Note: the PDK is modified. The flow below ran on ASAP7 with modified .lib files, in which the cells' delays, pin capacitances and power were randomly rescaled. The results are therefore not those of the original ASAP7. The other PDK files (.lef, .gds, wire RC) are unchanged.

$ cat src/rtl/can_acf_multibank.sv
// Multi-bank CAN acceptance filter: NUM_FILTERS code/mask banks scanned one per clock,
// the lowest-indexed matching bank wins.
module can_acf_multibank #(
  parameter int unsigned NUM_FILTERS = 4,
  parameter int unsigned IDX_W       = (NUM_FILTERS > 1) ? $clog2(NUM_FILTERS) : 1
) (
  input  logic             clk,
  input  logic             rst,
  input  logic             accept_all_i,
  input  logic             cfg_we_i,
  input  logic [IDX_W-1:0] cfg_index_i,
  input  logic [1:0]       cfg_mode_i,
  input  logic [29:0]      cfg_code_i,
  input  logic [29:0]      cfg_mask_i,
  output logic             cfg_busy_o,
  input  logic             frame_valid_i,
  input  logic [28:0]      frame_id_i,
  input  logic             frame_ide_i,
  input  logic             frame_rtr_i,
  output logic             result_valid_o,
  output logic             accept_o,
  output logic [IDX_W-1:0] hit_index_o,
  output logic             overrun_o,
  input  logic             overrun_clr_i
);

  typedef enum logic [1:0] {StIdle, StScan, StDone} state_e;

  localparam logic [IDX_W-1:0] LastIdx = IDX_W'(NUM_FILTERS - 1);
  // Standard frames only carry id[28:18]; id[17:0] sits at comparand bits [18:1].
  localparam logic [29:0]      StdMask = 30'h0007_FFFE;

  logic [1:0]       mode_q [NUM_FILTERS];
  logic [29:0]      code_q [NUM_FILTERS];
  logic [29:0]      mask_q [NUM_FILTERS];

  state_e           state_q;
  logic [IDX_W-1:0] idx_q;
  logic [28:0]      id_q;
  logic             ide_q;
  logic             rtr_q;
  logic             match_q;
  logic             result_valid_q;
  logic             accept_q;
  logic [IDX_W-1:0] hit_q;
  logic             overrun_q;

  logic             cfg_idx_ok;
  logic             bank_match;
  logic [29:0]      cmp_bits;

  assign cfg_idx_ok = 32'(cfg_index_i) < NUM_FILTERS;

  // Bank writes are only honoured while idle so a scan always sees a stable bank set.
  always_ff @(posedge clk or posedge rst) begin
    if (rst) begin
      for (int unsigned k = 0; k < NUM_FILTERS; k++) begin
        mode_q[k] <= 2'b00;
        code_q[k] <= 30'h0;
        mask_q[k] <= 30'h0;
      end
    end else if (cfg_we_i && (state_q == StIdle) && cfg_idx_ok) begin
      mode_q[cfg_index_i] <= cfg_mode_i;
      code_q[cfg_index_i] <= cfg_code_i;
      mask_q[cfg_index_i] <= cfg_mask_i;
    end
  end

  always_comb begin
    cmp_bits   = ~({id_q, rtr_q} ^ code_q[idx_q]) | mask_q[idx_q] |
                 (ide_q ? 30'h0 : StdMask);
    bank_match = (ide_q ? mode_q[idx_q][1] : mode_q[idx_q][0]) && (&cmp_bits);
  end

  always_ff @(posedge clk or posedge rst) begin
    if (rst) begin
      state_q        <= StIdle;
      idx_q          <= '0;
      id_q           <= 29'h0;
      ide_q          <= 1'b0;
      rtr_q          <= 1'b0;
      match_q        <= 1'b0;
      result_valid_q <= 1'b0;
      accept_q       <= 1'b0;
      hit_q          <= '0;
      overrun_q      <= 1'b0;
    end else begin
      result_valid_q <= 1'b0;

      if (overrun_clr_i) begin
        overrun_q <= 1'b0;
      end else if (frame_valid_i && (state_q != StIdle)) begin
        overrun_q <= 1'b1;
      end

      unique case (state_q)
        StIdle: begin
          if (frame_valid_i) begin
            id_q  <= frame_id_i;
            ide_q <= frame_ide_i;
            rtr_q <= frame_rtr_i;
            idx_q <= '0;
            if (accept_all_i) begin
              match_q <= 1'b1;
              state_q <= StDone;
            end else begin
              state_q <= StScan;
            end
          end
        end
        StScan: begin
          if (bank_match) begin
            match_q <= 1'b1;
            state_q <= StDone;
          end else if (idx_q == LastIdx) begin
            match_q <= 1'b0;
            state_q <= StDone;
          end else begin
            idx_q <= idx_q + 1'b1;
          end
        end
        StDone: begin
          // idx_q still holds the hit bank (or 0 for accept_all).
          result_valid_q <= 1'b1;
          accept_q       <= match_q;
          hit_q          <= match_q ? idx_q : '0;
          state_q        <= StIdle;
        end
        default: state_q <= StIdle;
      endcase
    end
  end

  assign cfg_busy_o     = (state_q != StIdle);
  assign result_valid_o = result_valid_q;
  assign accept_o       = accept_q;
  assign hit_index_o    = hit_q;
  assign overrun_o      = overrun_q;

endmodule

$ cat config.mk
export PLATFORM = asap7
export DESIGN_NAME = can_acf_multibank
export DESIGN_NICKNAME = d
export VERILOG_FILES = /design/src/rtl/can_acf_multibank.sv
export SDC_FILE = /design/constraint.sdc
export NUM_CORES = 1
export LEC_CHECK = 0
export BUFFER_PORTS_ARGS = -buffer_cell BUFx4_ASAP7_75t_R
export CORE_ASPECT_RATIO = 0.6
export CORE_MARGIN = 1.5
export CORE_UTILIZATION = 45
export CORNER = TC
export DETAILED_ROUTE_END_ITERATION = 8
export PLACE_DENSITY_LB_ADDON = 0.12
export SKIP_CTS_REPAIR_TIMING = 1
export SLEW_MARGIN = 20
export SYNTH_ARGS = -nofsm -noshare
export SYNTH_HDL_FRONTEND = slang
export SYNTH_SLANG_ARGS = --single-unit
export TC_NLDM_LIB_FILES = /design/modified/asap7sc7p5t_AO_RVT_TT_nldm_211120.lib /design/modified/asap7sc7p5t_INVBUF_RVT_TT_nldm_220122.lib /design/modified/asap7sc7p5t_OA_RVT_TT_nldm_211120.lib /design/modified/asap7sc7p5t_SIMPLE_RVT_TT_nldm_211120.lib /design/modified/asap7sc7p5t_SEQ_RVT_TT_nldm_220123.lib
export TNS_END_PERCENT = 5
$ cat constraint.sdc
# times in ps, capacitances in fF
create_clock -name clk -period 2300 [get_ports clk]
set_input_delay 460 -clock clk [delete_from_list [all_inputs] [get_ports clk]]
set_output_delay 460 -clock clk [all_outputs]
set_load 1 [all_outputs]
$ cat asap7_excerpts/config.mk
# Excerpt of asap7/config.mk
# The design's config.mk overrides what is set with ?=.
export DONT_USE_CELLS          = *x1p*_ASAP7* *xp*_ASAP7*
export DONT_USE_CELLS          += SDF* ICG*
export PLACE_DENSITY ?= 0.60
export MIN_ROUTING_LAYER       ?= M2
export MIN_CLK_ROUTING_LAYER   ?= M4
export MAX_ROUTING_LAYER       ?= M7
$ cat asap7_excerpts/tech.lef
# Excerpt of asap7/lef/asap7_tech_1x_201209.lef
LAYER M1
  TYPE ROUTING ;
  DIRECTION VERTICAL ;
  PITCH 0.036 ;
  WIDTH 0.018 ;
END M1
LAYER M2
  TYPE ROUTING ;
  DIRECTION HORIZONTAL ;
  WIDTH 0.018 ;
  PITCH 0.045 0.036 ;
END M2
LAYER M3
  TYPE ROUTING ;
  DIRECTION VERTICAL ;
  PITCH 0.036 ;
  WIDTH 0.018 ;
END M3
LAYER M4
  TYPE ROUTING ;
  DIRECTION HORIZONTAL ;
  PITCH 0.048 ;
  WIDTH 0.024 ;
END M4
LAYER M5
  TYPE ROUTING ;
  DIRECTION VERTICAL ;
  PITCH 0.048 ;
  WIDTH 0.024 ;
END M5
LAYER M6
  TYPE ROUTING ;
  DIRECTION HORIZONTAL ;
  PITCH 0.064 ;
  WIDTH 0.032 ;
END M6
LAYER M7
  TYPE ROUTING ;
  DIRECTION VERTICAL ;
  PITCH 0.064 ;
  WIDTH 0.032 ;
  TYPE ROUTING ;
  DIRECTION VERTICAL ;
END M7
# Excerpt of asap7/lef/asap7sc7p5t_28_R_1x_220121a.lef
SITE asap7sc7p5t
  CLASS CORE ;
  SIZE 0.054 BY 0.270 ;
END asap7sc7p5t
$ cat asap7_excerpts/setRC.tcl
# Excerpt of asap7/setRC.tcl
# Resistance in kohm and capacitance in fF, per um of wire. Final timing uses extracted values instead.
set_layer_rc -layer M2 -resistance 4.62311E-02 -capacitance 1.84542E-01
set_layer_rc -layer M3 -resistance 3.63251E-02 -capacitance 1.53955E-01
set_layer_rc -layer M4 -resistance 2.03083E-02 -capacitance 1.89434E-01
set_layer_rc -layer M5 -resistance 1.93005E-02 -capacitance 1.71593E-01
set_layer_rc -layer M6 -resistance 1.18619E-02 -capacitance 1.76146E-01
set_layer_rc -layer M7 -resistance 1.25311E-02 -capacitance 1.47030E-01
set_wire_rc -signal -resistance 3.23151E-02 -capacitance 1.73323E-01
set_wire_rc -clock -resistance 5.13971E-02 -capacitance 1.44549E-01
$ cat asap7_excerpts/modified/cells.lib
/* modified .lib: these are not the original PDK's values */
/* An excerpt, not the whole library; the values are the modified ones that the flow read. It holds,
   for a selection of cell families, the type with the most total area after synthesis (run 1). It
   also covers part of the worst setup path after synthesis (run 1). Delay tables are given for some
   arcs of that path, cut to the rows and columns near its slews and loads. Further tables are
   examples, with their first few index points only. All files have the units and conditions of the
   first. Other cells, attributes and tables are omitted. */
/* /design/modified/asap7sc7p5t_AO_RVT_TT_nldm_211120.lib (modified) */
library (asap7sc7p5t_AO_RVT_TT_nldm_211120) {
  delay_model : table_lookup;
  capacitive_load_unit (1,ff);
  leakage_power_unit : "1pW";
  time_unit : "1ps";
  voltage_unit : "1V";
  nom_voltage : 0.7;
  lu_table_template (delay_template_7x7_x1) {
    variable_1 : input_net_transition;
    variable_2 : total_output_net_capacitance;
  }
  cell (AO32x1_ASAP7_75t_R) {
    area : 0.11664;
    leakage_power () {
      value : 181.99;
    }
    pin (Y) {
      direction : output;
      function : "(A1 * A2 * A3) + (B1 * B2)";
      timing () {
        related_pin : "A1";
        timing_sense : positive_unate;
        timing_type : combinational;
        cell_rise (delay_template_7x7_x1) {
          index_1 ("5, 10");
          index_2 ("0.72, 1.44");
          values ( \
            "14.3031, 16.6753", \
            "15.139, 17.5459" \
          );
        }
      }
    }
    pin (A1) {
      direction : input;
      capacitance : 0.432063;
      rise_capacitance : 0.428719;
      fall_capacitance : 0.432063;
    }
    pin (A2) {
      direction : input;
      capacitance : 0.35851;
      rise_capacitance : 0.35851;
      fall_capacitance : 0.355337;
    }
    pin (A3) {
      direction : input;
      capacitance : 0.400181;
      rise_capacitance : 0.400181;
      fall_capacitance : 0.396504;
    }
    pin (B1) {
      direction : input;
      capacitance : 0.381024;
      rise_capacitance : 0.381024;
      fall_capacitance : 0.381012;
    }
    pin (B2) {
      direction : input;
      capacitance : 0.344974;
      rise_capacitance : 0.344974;
      fall_capacitance : 0.340108;
    }
  }
}
/* /design/modified/asap7sc7p5t_INVBUF_RVT_TT_nldm_220122.lib (modified) */
library (asap7sc7p5t_INVBUF_RVT_TT_nldm_211120) {
  lu_table_template (delay_template_7x7_x1) {
    variable_1 : input_net_transition;
    variable_2 : total_output_net_capacitance;
  }
  cell (BUFx2_ASAP7_75t_R) {
    area : 0.0729;
    leakage_power () {
      value : 230.56;
    }
    pin (Y) {
      direction : output;
      function : "A";
      timing () {
        related_pin : "A";
        timing_sense : positive_unate;
        timing_type : combinational;
        cell_rise (delay_template_7x7_x1) {
          index_1 ("20, 40, 80");
          index_2 ("5.76, 11.52, 23.04");
          values ( \
            "35.3193, 48.2047, 73.8269", \
            "41.5776, 54.5181, 80.0746", \
            "49.9688, 62.9788, 88.5957" \
          );
        }
      }
    }
    pin (A) {
      direction : input;
      capacitance : 0.448794;
      rise_capacitance : 0.448794;
      fall_capacitance : 0.448753;
    }
  }
  cell (INVx1_ASAP7_75t_R) {
    area : 0.04374;
    leakage_power () {
      value : 95.667;
    }
    pin (Y) {
      direction : output;
      function : "!A";
      timing () {
        related_pin : "A";
        timing_sense : negative_unate;
        timing_type : combinational;
        cell_fall (delay_template_7x7_x1) {
          index_1 ("5, 10");
          index_2 ("0.72, 1.44");
          values ( \
            "6.78585, 9.48773", \
            "8.71571, 11.4803" \
          );
        }
      }
    }
    pin (A) {
      direction : input;
      capacitance : 0.768711;
      rise_capacitance : 0.768711;
      fall_capacitance : 0.768362;
    }
  }
}
/* /design/modified/asap7sc7p5t_OA_RVT_TT_nldm_211120.lib (modified) */
library (asap7sc7p5t_OA_RVT_TT_nldm_211120) {
  lu_table_template (delay_template_7x7_x1) {
    variable_1 : input_net_transition;
    variable_2 : total_output_net_capacitance;
  }
  power_lut_template (power_template_7x7_x1) {
    variable_1 : input_transition_time;
    variable_2 : total_output_net_capacitance;
  }
  cell (OA21x2_ASAP7_75t_R) {
    area : 0.10206;
    leakage_power () {
      value : 272.068;
    }
    pin (Y) {
      direction : output;
      function : "(A1 * B) + (A2 * B)";
      timing () {
        related_pin : "A2";
        timing_sense : positive_unate;
        timing_type : combinational;
        cell_rise (delay_template_7x7_x1) {
          index_1 ("20, 40");
          index_2 ("1.44, 2.88");
          values ( \
            "25.0815, 28.7889", \
            "30.4579, 34.2161" \
          );
        }
      }
      internal_power () {
        related_pin : "B";
        when : "(!A1 * A2)";
        rise_power (power_template_7x7_x1) {
          index_1 ("5, 10, 20");
          index_2 ("1.44, 2.88");
          values ( \
            "0.114993, 0.12055", \
            "0.112542, 0.117931", \
            "0.109771, 0.112267" \
          );
        }
      }
    }
    pin (A1) {
      direction : input;
      capacitance : 0.654527;
      rise_capacitance : 0.645631;
      fall_capacitance : 0.654527;
    }
    pin (A2) {
      direction : input;
      capacitance : 0.690171;
      rise_capacitance : 0.68903;
      fall_capacitance : 0.690171;
    }
    pin (B) {
      direction : input;
      capacitance : 0.675732;
      rise_capacitance : 0.675732;
      fall_capacitance : 0.666831;
    }
  }
}
/* /design/modified/asap7sc7p5t_SIMPLE_RVT_TT_nldm_211120.lib (modified) */
library (asap7sc7p5t_SIMPLE_RVT_TT_nldm_211120) {
  lu_table_template (delay_template_7x7_x1) {
    variable_1 : input_net_transition;
    variable_2 : total_output_net_capacitance;
  }
  power_lut_template (power_template_7x7_x1) {
    variable_1 : input_transition_time;
    variable_2 : total_output_net_capacitance;
  }
  cell (AND2x2_ASAP7_75t_R) {
    area : 0.08748;
    leakage_power () {
      value : 176.747;
    }
    pin (Y) {
      direction : output;
      function : "(A * B)";
      timing () {
        related_pin : "A";
        timing_sense : positive_unate;
        timing_type : combinational;
        cell_rise (delay_template_7x7_x1) {
          index_1 ("5, 10");
          index_2 ("1.44, 2.88, 5.76");
          values ( \
            "16.0897, 19.0566, 24.2114", \
            "17.0927, 20.0506, 25.2252" \
          );
        }
      }
    }
    pin (A) {
      direction : input;
      capacitance : 0.43016;
      rise_capacitance : 0.43016;
      fall_capacitance : 0.418392;
    }
    pin (B) {
      direction : input;
      capacitance : 0.468427;
      rise_capacitance : 0.468162;
      fall_capacitance : 0.468427;
    }
  }
  cell (NAND2x1_ASAP7_75t_R) {
    area : 0.08748;
    leakage_power () {
      value : 178.822;
    }
    pin (Y) {
      direction : output;
      function : "(!A) + (!B)";
      timing () {
        related_pin : "A";
        timing_sense : negative_unate;
        timing_type : combinational;
        cell_rise (delay_template_7x7_x1) {
          index_1 ("20, 40");
          index_2 ("2.88, 5.76");
          values ( \
            "30.4892, 44.7114", \
            "39.86, 54.2148" \
          );
        }
      }
      internal_power () {
        related_pin : "B";
        rise_power (power_template_7x7_x1) {
          index_1 ("5, 10");
          index_2 ("0.72, 1.44, 2.88");
          values ( \
            "0.168689, 0.175399, 0.180834", \
            "0.162052, 0.16731, 0.173391" \
          );
        }
      }
    }
    pin (A) {
      direction : input;
      capacitance : 0.910968;
      rise_capacitance : 0.910968;
      fall_capacitance : 0.877653;
    }
    pin (B) {
      direction : input;
      capacitance : 0.911105;
      rise_capacitance : 0.909736;
      fall_capacitance : 0.911105;
    }
  }
  cell (NOR2x1_ASAP7_75t_R) {
    area : 0.08748;
    leakage_power () {
      value : 115.709;
    }
    pin (Y) {
      direction : output;
      function : "(!A * !B)";
      timing () {
        related_pin : "A";
        timing_sense : negative_unate;
        timing_type : combinational;
        cell_rise (delay_template_7x7_x1) {
          index_1 ("5, 10, 20");
          index_2 ("0.72, 1.44");
          values ( \
            "6.07748, 7.91469", \
            "7.06208, 8.91379", \
            "8.62534, 10.6858" \
          );
        }
      }
    }
    pin (A) {
      direction : input;
      capacitance : 0.971319;
      rise_capacitance : 0.934831;
      fall_capacitance : 0.971319;
    }
    pin (B) {
      direction : input;
      capacitance : 0.986665;
      rise_capacitance : 0.986665;
      fall_capacitance : 0.984269;
    }
  }
  cell (OR2x2_ASAP7_75t_R) {
    area : 0.08748;
    leakage_power () {
      value : 294.365;
    }
    pin (Y) {
      direction : output;
      function : "(A) + (B)";
      timing () {
        related_pin : "A";
        timing_sense : positive_unate;
        timing_type : combinational;
        cell_rise (delay_template_7x7_x1) {
          index_1 ("5, 10");
          index_2 ("1.44, 2.88, 5.76");
          values ( \
            "22.8019, 26.9597, 34.3974", \
            "24.9761, 29.1535, 36.5946" \
          );
        }
      }
    }
    pin (A) {
      direction : input;
      capacitance : 0.628329;
      rise_capacitance : 0.614368;
      fall_capacitance : 0.628329;
    }
    pin (B) {
      direction : input;
      capacitance : 0.645747;
      rise_capacitance : 0.645747;
      fall_capacitance : 0.644253;
    }
  }
  cell (TIEHIx1_ASAP7_75t_R) {
    area : 0.04374;
    leakage_power () {
      value : 1.0522;
    }
    pin (H) {
      direction : output;
      function : "1";
    }
  }
  cell (XOR2x2_ASAP7_75t_R) {
    area : 0.16038;
    leakage_power () {
      value : 404.409;
    }
    pin (Y) {
      direction : output;
      function : "(A * !B) + (!A * B)";
      timing () {
        related_pin : "A";
        timing_sense : positive_unate;
        timing_type : combinational;
        when : "!B";
        cell_rise (delay_template_7x7_x1) {
          index_1 ("5, 10");
          index_2 ("1.44, 2.88");
          values ( \
            "21.9495, 25.672", \
            "23.0989, 26.8189" \
          );
        }
      }
    }
    pin (A) {
      direction : input;
      capacitance : 0.801128;
      rise_capacitance : 0.730058;
      fall_capacitance : 0.801128;
    }
    pin (B) {
      direction : input;
      capacitance : 0.845667;
      rise_capacitance : 0.845667;
      fall_capacitance : 0.838973;
    }
  }
}
/* /design/modified/asap7sc7p5t_SEQ_RVT_TT_nldm_220123.lib (modified) */
library (asap7sc7p5t_SEQ_RVT_TT_nldm_220123) {
  lu_table_template (delay_template_7x7) {
    variable_1 : input_net_transition;
    variable_2 : total_output_net_capacitance;
  }
  power_lut_template (passive_power_template_7x1) {
    variable_1 : input_transition_time;
  }
  cell (DFFASRHQNx1_ASAP7_75t_R) {
    area : 0.37908;
    leakage_power () {
      value : 629.05;
    }
    pin (QN) {
      direction : output;
      function : "IQN";
      timing () {
        related_pin : "CLK";
        timing_sense : non_unate;
        timing_type : rising_edge;
        cell_rise (delay_template_7x7) {
          index_1 ("5, 10");
          index_2 ("0.72, 1.44");
          values ( \
            "35.3873, 38.9661", \
            "36.5774, 40.155" \
          );
        }
      }
    }
    pin (CLK) {
      direction : input;
      capacitance : 0.388835;
      rise_capacitance : 0.388835;
      fall_capacitance : 0.387321;
      internal_power () {
        when : "(!D * !RESETN * !SETN * !QN)";
        rise_power (passive_power_template_7x1) {
          index_1 ("5, 10, 20");
          values ( \
            "0.18424, 0.182235, 0.178867" \
          );
        }
      }
    }
    pin (D) {
      direction : input;
      capacitance : 0.47181;
      rise_capacitance : 0.47181;
      fall_capacitance : 0.469354;
    }
    pin (RESETN) {
      direction : input;
      capacitance : 0.621424;
      rise_capacitance : 0.621424;
      fall_capacitance : 0.619352;
    }
    pin (SETN) {
      direction : input;
      capacitance : 0.906738;
      rise_capacitance : 0.904882;
      fall_capacitance : 0.906738;
    }
    ff (IQN,IQNN) {
      clear : "!SETN";
      clocked_on : "CLK";
      next_state : "!D";
      preset : "!RESETN";
    }
  }
}
Results with the modified .lib:
After elaboration in Yosys (flattened, before gate mapping). Index checks and enable logic that the tools add are counted.

Add/sub/neg operators: 1. $lt $le $gt $ge: 3. Equality and inequality tests: 8. Muxes and demuxes: 36. Bitwise logic cells: 6. Reductions and logical operators: 13.

Operator list (number): 120-bit bitwise mux (2); 30-bit 2-to-1 mux (5); 30-bit binary-select mux with 2-bit select (2); 30-bit demux with 2-bit select (1); 30-bit inverter (1); 30-bit by 19-bit OR with 30-bit output (1); 30-bit OR (1); 30-bit AND reduction (1); 30-bit bitwise XOR (1); 2-bit 2-to-1 mux (11); 19-bit 2-to-1 mux (1); 8-bit bitwise mux (1); 1-bit 2-to-1 mux (8); 2-bit inequality test, second input constant (4); 2-bit one-hot mux with 2 select lines (2); 4-bit AND reduction (2); 3-bit >= comparator, second input constant (2); 2-bit inverter with 3-bit output (2); 2-bit nonzero test (3); 2-bit binary-select mux with 2-bit select (1); 2-bit demux with 2-bit select (1); 2-bit equality test, second input constant (2); 1-bit logical AND (4); 2-bit AND reduction (2); other kinds (6) (6).

Flip-flop bits (word level): 289. Output and inout bits: 6.

Longest topological paths before layout. Gate-level depths: netlist (run 1).

Depth in word-level cells: 12. Gate-level depth with buffers: 12. Gate-level depth less buffers: 8.

Least setup slack after synthesis (run 1). OpenSTA, ideal clock, no wires.

Path kind: input port to flip-flop. Start: in cfg_index_i[1]. End: reg code_q[68] (netlist name). Setup time: 13.0 ps. Arrival time: 649.5 ps. Path slack: 1637.5 ps. Stages on the path: 6. Cell sequence: INVx1 -> BUFx2 -> NAND2x1 -> BUFx2 -> BUFx2 -> OA21x2.

Cells in the longest elaborated chain, start to end: 6.

RTL lines: from (decl) (RTL line 11) `input logic [IDX_W-1:0] cfg_index_i,`; 2-bit inverter with 3-bit output (not written as such) (*) (RTL line 64) `code_q[cfg_index_i] <= cfg_code_i;`; 3-bit >= comparator (not written as such) or 3-bit by 1-bit < comparator with 1-bit output (tied branches) (RTL line 64); 1-bit logical AND (not written as such) (RTL line 64); 30-bit 2-to-1 mux (not written as such) (RTL line 64); 30-bit demux with 2-bit select (*) (RTL line 64); 120-bit bitwise mux (*) (RTL line 64); to (signal, indexed assignment) (RTL line 64); to (decl) (RTL line 34) `logic [29:0] code_q [NUM_FILTERS];`.

Mark *: on every way between the ends. The rest lies on a longest branch, timed or not. A chain may end at the register's enable or synchronous reset.

Worst setup path after layout (run 1).
Start: in cfg_index_i[1]. End: reg mask_q[30] (netlist name).

Cells in the longest elaborated chain, start to end: 6.

RTL lines: 2-bit inverter with 3-bit output (not written as such) (*) (RTL line 65) `mask_q[cfg_index_i] <= cfg_mask_i;`; 3-bit >= comparator (not written as such) or 3-bit by 1-bit < comparator with 1-bit output (tied branches) (RTL line 65); 1-bit logical AND (not written as such) (RTL line 65); 30-bit 2-to-1 mux (not written as such) (RTL line 65); 30-bit demux with 2-bit select (*) (RTL line 65); 120-bit bitwise mux (*) (RTL line 65); to (signal, indexed assignment) (RTL line 65); to (decl) (RTL line 35) `logic [29:0] mask_q [NUM_FILTERS];`.

Marks and branches as above.

Cells and area after synthesis (run 1), for the excerpt's cell types.
Instances and area: DFFASRHQNx1 (number 289, area 109.554 µm²); OA21x2 (number 272, area 27.760 µm²); NAND2x1 (number 222, area 19.421 µm²); AO32x1 (number 85, area 9.914 µm²); BUFx2 (number 91, area 6.634 µm²); INVx1 (number 145, area 6.342 µm²); AND2x2 (number 67, area 5.861 µm²); OR2x2 (number 41, area 3.587 µm²); XOR2x2 (number 16, area 2.566 µm²); NOR2x1 (number 23, area 2.012 µm²); TIEHIx1 (number 1, area 0.044 µm²); types not in the excerpt (18) (number 199, area 20.441 µm²); total (number 1451, area 214.136 µm²).

Slew, load and delay along the worst setup path after synthesis (run 1). OpenSTA, ideal clock, no wires.

Path kind: input port to flip-flop. Input arrival: 460.0 ps.

Arc by arc: INVx1 (timing arc A -> Y, edges rise -> fall, slew at the input 0.0 ps, load capacitance 1.13 fF, arc delay 6.4 ps); BUFx2 (timing arc A -> Y, edges fall -> fall, slew at the input 9.8 ps, load capacitance 5.07 fF, arc delay 30.4 ps); NAND2x1 (timing arc A -> Y, edges fall -> rise, slew at the input 24.0 ps, load capacitance 3.14 fF, arc delay 33.6 ps); BUFx2 (timing arc A -> Y, edges rise -> rise, slew at the input 44.8 ps, load capacitance 7.71 fF, arc delay 47.0 ps); BUFx2 (timing arc A -> Y, edges rise -> rise, slew at the input 42.4 ps, load capacitance 6.89 fF, arc delay 44.6 ps); OA21x2 (timing arc A2 -> Y, edges rise -> rise, slew at the input 38.4 ps, load capacitance 0.47 fF, arc delay 27.5 ps).

Arrival time: 649.5 ps. Required time: 2287.0 ps. Path slack: 1637.5 ps.

Results with the modified .lib:
==> results of run 1 <==
-- worst max path at each step --
stage	endpoint	startpoint	cells after the start
after CTS	mask_q[50]	cfg_index_i[1]	6
after global placement	mask_q[49]	cfg_index_i[1]	6
after floorplan	accept_o	rst	1
after global routing	mask_q[30]	cfg_index_i[1]	7
final	mask_q[30]	cfg_index_i[1]	7
after detailed placement	code_q[49]	cfg_index_i[1]	6
-- flip-flops by register name, summed over array words and instances, names as in the netlist, 2 cells and up --
name,count
hit_index_o,2
mode_q,8
idx_q,2
mask_q,120
code_q,120
id_q,29
state_q,2
-- cell type report --
cell class / count / area, um^2 / area share
Sequential cell: 289 / 110 / 0.449
Multi-Input combinational cell: 922 / 91.3 / 0.374
Timing Repair Buffer: 126 / 13.5 / 0.0553
Tie cell: 289 / 12.6 / 0.0518
Inverter: 146 / 6.46 / 0.0264
Clock buffer: 21 / 5.80 / 0.0238
Tap cell: 156 / 4.55 / 0.0186
Clock inverter: 8 / 0.437 / 0.00179
-- layer usage --
layer  share of wire  up-vias
M1                 -     5332
M2              0.41     8713
M3              0.43     1046
M4              0.13      135
M5             0.031        0
M6                 0        0
M7                 0        -
-- worst max-delay path: stages --
cell     delay, ps
BUFx4           50
INVx1           79
OR4x1           72
BUFx6f          35
BUFx16f         55
NAND2x1         29
OA21x2          25
-- cell usage in the layout, fill, tap and decap left out, types with 2 or more instances in the layout --
cell type	instances
DFFASRHQNx1	289
TIEHIx1	289
OA21x2	272
NAND2x1	222
INVx1	147
BUFx4	106
AO32x1	85
AO21x1	67
AND2x2	67
OR2x2	41
AND4x1	28
NOR2x1	23
BUFx16f	19
AOI21x1	18
XOR2x2	16
AND3x1	16
BUFx3	13
OR3x1	12
AO221x1	11
OA211x2	10
OAI21x1	9
OR4x1	9
OR5x1	9
INVx2	4
BUFx6f	4
BUFx8	3
INVx3	2
AND5x1	2
AOI22x1	2
BUFx2	2
-- through the flow --
| step | util | total power [mW] | worst slack, ps | instances | hold slack (ps) |
|---|---|---|---|---|---|
| after CTS | 0.517 | 0.621 | 1549 | 1954 | 36.8 |
| after global placement | 0.503 | 0.522 | 1462 | 1925 | 36.7 |
| after global routing | 0.519 | 0.648 | 1509 | 1957 | 37.9 |
| final | 0.519 | 0.622 | 1521 | 1957 | 36.9 |
| after detailed placement | 0.503 | 0.525 | 1455 | 1925 | 37.1 |
| after floorplan | - | 0.480 | 1068 | 1739 | 35.4 |
-- kinds of logic (layout without fill, tap and decap cells) --
| kind of cell | after synthesis | after routing |
|---|---|---|
| compound gates | 477 | 477 |
| buf+inv | 239 | 301 |
| xor+xnor | 16 | 16 |
| flops | 289 | 289 |
| other cells | 1 | 289 |
| simple gates | 429 | 429 |
-- power by group through the flow --
| stage | sequential (mW) | combinational (mW) | clock (mW) |
|---|---|---|---|
| 2_1_floorplan | 0.239 | 0.240 | 0 |
| 4_1_cts | 0.248 | 0.277 | 0.0967 |
| 5_1_grt | 0.253 | 0.294 | 0.101 |
| 6_report | 0.248 | 0.279 | 0.0953 |
| 3_5_place_dp | 0.249 | 0.276 | 0 |
| 3_3_place_gp | 0.249 | 0.273 | 0 |
==> impl_metrics.csv, run 1 <==
group,metric,value,unit
floorplanning,initial_core_util,0.455,
pwr,pwr-share-seq,0.399,
pwr,p_leak,295,nW
placed_design,gp_congestion,0.562,
synthesis,yosys.area.top_type,"DFFASRHQNx1",
critical_path,path_class,"primary input to flip-flop",
timing,tightest_slew,237,ps
clock_tree,clock-sinks,289,
floorplanning,coreArea,471,um^2
pwr,p_sw,0.254,mW
clock_tree,clockBufferDepth,3,
finish,fill_cells,2501,
pwr,power_frac_comb,0.448,
critical_path,crit_required,2377,ps
synthesis,ys_ff_latch,289,
timing,fin_crit_sh,0.339,
global_route,m4_usage,0.0310,
timing,hold_violations,0,
timing,finalSetupViolations,0,
clock_tree,cts_buffers,17,
synthesis,yosysSeqAreaShare,0.512,
drt,wl_m2,2.14,mm
drt,avgViaCountPerCell,7.78,
synthesis,synth_cells,1451,
worst_hold_path,hold_path.class,"flip-flop to flip-flop",
clock_tree,insertion_delay,94,ps
critical_path,critPathMaxFanout,54,
drt,drt-total-wl,5.18,mm
worst_hold_path,hp-start,"mask_q[9]",
timing,period_needed,779,ps
synthesis,synth_area_leaders,"DFFASRHQNx1, OA21x2, NAND2x1",
synthesis,syn-cell-area,214,um^2
synthesis,synth.most_common_cell,"DFFASRHQNx1",
critical_path,arrival,855,ps
finish,nets,1892,
placed_design,place_hpwl,3.36,mm
pwr,p_clk_frac,0.153,
floorplanning,die_h,19.9,um
synthesis,synth_compound_area_frac,0.235,
synthesis,yosys-top-cells-count,"DFFASRHQNx1, OA21x2, NAND2x1, INVx1, BUFx2",
critical_path,start_kind,"primary input",
timing,finalClockSkew,8.05,ps
clock_tree,clkTransAtPathRegs,19,ps
synthesis,avgSynthCellArea,0.148,um^2
timing,relSlewSlack,0.258,
synthesis,synth_xor_area_frac,0.0120,
finish,antenna_cells,0,
synthesis,synth.distinct_cells,29,
floorplanning,io_pins,107,
clock_tree,cts_tree,"done",
critical_path,r2r_cells,9,
timing,report.final.slew_viol_count,0,
synthesis,synth_top_cell_area_share,0.512,
finish,area_growth_syn_to_layout,14.0,%
finish,final_area,244,um^2
global_route,track_usage,0.0982,
flow_run,drv_cap,0,
critical_path,end_kind,"flip-flop",
pwr,internal-power,0.368,mW
critical_path,ff2ff_setup_slack,1768,ps
timing,max_freq,1.28,GHz
synthesis,yosys_most_used_dff,"DFFASRHQNx1",
global_route,grt_pass1_vias,13000,
floorplanning,die_x,31.2,um
pwr,p_sw_frac,0.408,
global_route,use_m3,0.174,
synthesis,async_flop_share,1.00,
drt,route.m3.wl,2.22,mm
clock_tree,htreeDepth,1,
drt,num_vias,15200,
global_route,grt_max_degree,98,
timing,grt_setup_unrepaired,"false",
drt,dr.pass1.iters,4,
status,outcome,"finished, final reports clean",
synthesis,synthAdderAreaFrac,0,
placed_design,placed_area,237,um^2
global_route,grt_pass1_wl,7.65,mm
floorplanning,core.rowCount,62,
clock_tree,clock-root-buffer,"BUFx8",
worst_hold_path,hold_end,"mask_q[9]",
worst_hold_path,hold_depth,1,
global_route,overflow,0,
floorplanning,die_area,620,um^2
global_route,grt_use_m2,0.263,
synthesis,yosysWarnings,1,
pwr,power_density,2550,nW/um^2
placed_design,io_buffer_count,106,
drt,dr.first_iter.drc_count,387,
drt,postRouteAntennaNets,0,
finish,drive_gt1_frac,0.311,
timing,final.setup.tns,0,ps
critical_path,reg2reg_from,"idx_q[0]",
critical_path,r2r-end,"state_q[1]",
drt,wl_per_cell,2.65,um
synthesis,synth_comb_area_leader,"compound AO/OA/AOI/OAI gates",
drt,drc_errors,0,
drt,wl_m4,661,um
global_route,grt.busiest_layer,"M2",
synthesis,synth_simple_gate_area_share,0.179,
pwr,max-vdd-ir-drop,0.909,mV
Power figures use the tool's default switching activity.
==> run 2, diff against run 1 <==
ABC_AREA = 1   (was unset)
clock period = 740 ps   (was 2300 ps; I/O delays follow)
Results with the modified .lib:
==> run 2 against run 1 <==
Clock-buffer cell count increased by 6. Core utilization up 0.16 points. Final area increased by 4.5%. Sequential power grew to 3.1 times the previous value. Clock skew is 1.2 ps higher. Non-clock buffer count down 2. Cell count rose by 8.0%. Global-route usage is 1.2 points lower. Largest cell class unchanged. Largest power group unchanged.
==> impl_metrics.csv, run 2 <==
group,metric,value,unit
finish,fill_cells,2625,
global_route,grt_max_degree,97,
timing,period_needed,444,ps
synthesis,yosysWarnings,1,
drt,drt-total-wl,4.64,mm
drt,dr.pass1.iters,3,
clock_tree,clock-root-buffer,"BUFx8",
global_route,grt_pass1_wl,7.16,mm
synthesis,synth.distinct_cells,28,
floorplanning,die_h,20.3,um
drt,num_vias,14700,
synthesis,synth_cells,1612,
clock_tree,cts_buffers,18,
finish,final_area,255,um^2
placed_design,io_buffer_count,106,
critical_path,crit_top_cell,"NOR2x1",
timing,fin_crit_sh,0.600,
global_route,overflow,0,
pwr,max-vdd-ir-drop,3.26,mV
critical_path,reg2reg_from,"idx_q[0]",
synthesis,synth.most_common_cell,"NOR2x1",
global_route,track_usage,0.0859,
flow_run,drv_cap,0,
synthesis,yosys.area.top_type,"DFFASRHQNx1",
placed_design,place_hpwl,3.12,mm
synthesis,async_flop_share,1.00,
floorplanning,die_x,31.9,um
critical_path,critPathMaxFanout,55,
pwr,total_power,2.17,mW
clock_tree,clock-sinks,289,
clock_tree,clkTransAtPathRegs,19,ps
floorplanning,die_area,648,um^2
pwr,power_density,8510,nW/um^2
synthesis,synth_area_leaders,"DFFASRHQNx1, NOR2x1, AO21x1",
timing,hold_violations,0,
critical_path,end_kind,"flip-flop",
synthesis,yosysSeqAreaShare,0.487,
synthesis,syn-cell-area,225,um^2
critical_path,start_kind,"flip-flop",
timing,holdWs,38.2,ps
clock_tree,clockBufferDepth,3,
placed_design,pre_cts_ws,305,ps
critical_path,ff2ff_setup_slack,296,ps
pwr,internal-power,1.19,mW
floorplanning,io_pins,107,
finish,nets,2045,
synthesis,yosys-top-cells-count,"NOR2x1, AO21x1, DFFASRHQNx1, INVx1, AOI21x1",
floorplanning,core.rowCount,63,
timing,finalClockSkew,9.23,ps
critical_path,critPathMaxStageDelay,109,ps
synthesis,avgSynthCellArea,0.140,um^2
pwr,p_sw,0.979,mW
drt,dr.first_iter.drc_count,348,
pwr,pwr-share-seq,0.353,
drt,drc_errors,0,
status,outcome,"finished, final reports clean",
critical_path,cp_num_buf_inv,2,
critical_path,crit_required,824,ps
placed_design,gp_congestion,0.544,
drt,postRouteAntennaNets,0,
global_route,grt_pass1_vias,12700,
timing,setup_ws,296,ps
synthesis,synth_top_cell_area_share,0.487,
pwr,p_sw_frac,0.451,
clock_tree,cts_tree,"done",
pwr,power_frac_comb,0.491,
worst_hold_path,hold_path.class,"flip-flop to flip-flop",
synthesis,ys_ff_latch,289,
pwr,p_clk_frac,0.155,
clock_tree,insertion_delay,97,ps
timing,max_freq,2.25,GHz
timing,final.setup.tns,0,ps
finish,drive_gt1_frac,0.102,
worst_hold_path,hp-start,"overrun_o",
synthesis,yosys_most_used_dff,"DFFASRHQNx1",
clock_tree,htreeDepth,1,
floorplanning,coreArea,491,um^2
critical_path,arrival,529,ps
timing,relSlewSlack,0.274,
floorplanning,initial_core_util,0.459,
finish,largestRegisters,"code_q (120), mask_q (120), id_q (29)",
finish,final_cell_mix,"NOR2x1, AO21x1, DFFASRHQNx1, TIEHIx1, INVx1",
finish,layout_commonest_cell,"NOR2x1",
drt,wl_per_cell,2.19,um
finish,area_growth_syn_to_layout,13.3,%
critical_path,cp_slowest_cell,"DFFASRHQNx1",
timing,grt_setup_unrepaired,"false",
timing,finalSetupViolations,0,
drt,avgViaCountPerCell,6.93,
critical_path,crit_start,"idx_q[0]",
critical_path,crit_chain,"BUFx6f, BUFx16f, NOR2x1, AOI211x1, NOR2x1, NOR2x1, NOR2x1, NAND2x1, NOR2x1, NAND2x1, AOI21x1, NOR2x2, NOR2x1, AOI21x1",
critical_path,cp_top_family,"buffers and inverters",
timing,report.final.slew_viol_count,0,
timing,tightest_slew,232,ps
placed_design,placed_area,246,um^2
finish,antenna_cells,0,
critical_path,path_class,"flip-flop to flip-flop",
pwr,p_leak,265,nW
==> run 2: changes by cell type in the layout (fill, tap and decap cells not counted), moves of 39 or more <==
| cell | previous run | this run |
|---|---|---|
| AO32x1 | 85 | 0 |
| NOR2x1 | 23 | 504 |
| OA21x2 | 272 | 5 |
| OR2x2 | 41 | 2 |
| AO21x1 | 67 | 360 |
| AOI21x1 | 18 | 89 |
| NAND2x1 | 222 | 23 |
==> run 2: path summary, 6_finish.rpt <==
| check | cells after the start | endpoint |
|---|---|---|
| setup / recovery | 14 | idx_q[0] |
| hold reg to reg | 1 | overrun_o |
| hold / removal | 1 | overrun_o |
| max in group asynchronous | 3 | mask_q[21] |
| min in group asynchronous | 2 | code_q[4] |
| setup reg to reg | 14 | idx_q[0] |
==> run 2: kinds of logic (layout without fill, tap and decap cells) <==
group,Yosys count,after routing,synth area share
XOR/XNOR,3,3,0.00214
other,1,289,0.000194
AO/OA/AOI/OAI,486,486,0.211
AND/OR/NAND/NOR,582,582,0.232
buffers and inverters,251,307,0.0676
flip-flops,289,289,0.487
==> run 2: cell type report <==
cell class | instances | area (um^2) | area share
tap | 158 | 4.61 | 0.0181
sequential | 289 | 110 | 0.429
tie | 289 | 12.6 | 0.0495
inverter | 151 | 6.72 | 0.0263
clock inverter | 5 | 0.539 | 0.00211
timing repair buffer | 124 | 13.5 | 0.0529
multi-input combinational | 1071 | 100 | 0.393
clock buffer | 27 | 7.28 | 0.0285
==> run 2: routing by layer <==
layer,track usage,wire (um),vias up
M1,-,-,5502
M2,0.239,2100,8317
M5,0.0138,137,0
M4,0.0176,384,115
M6,0,0,0
M3,0.154,2010,725
M7,0,0,-
==> run 2: worst reg2reg max path, stage delays in order (launching register included) <==
cell	delay [ps]
DFFASRHQNx1	109
BUFx6f	71
BUFx16f	64
NOR2x1	47
AOI211x1	12
NOR2x1	10
NOR2x1	10
NOR2x1	9
NAND2x1	16
NOR2x1	12
NAND2x1	23
AOI21x1	15
NOR2x2	13
NOR2x1	8
AOI21x1	11
==> run 2: stage by stage <==
stage               instances  utilization
floorplan                1900            -
global placement         2079        0.502
detailed placement       2079        0.502
CTS                      2111        0.518
global route             2114        0.520
finish                   2114        0.520
==> run 2: power by group through the flow <==
stage	Combinational, mW	Clock, mW	Sequential [mW]
6_report	1.07	0.337	0.767
4_1_cts	1.07	0.342	0.768
3_3_place_gp	1.05	0	0.773
5_1_grt	1.14	0.356	0.783
2_1_floorplan	0.982	0	0.728
3_5_place_dp	1.06	0	0.772
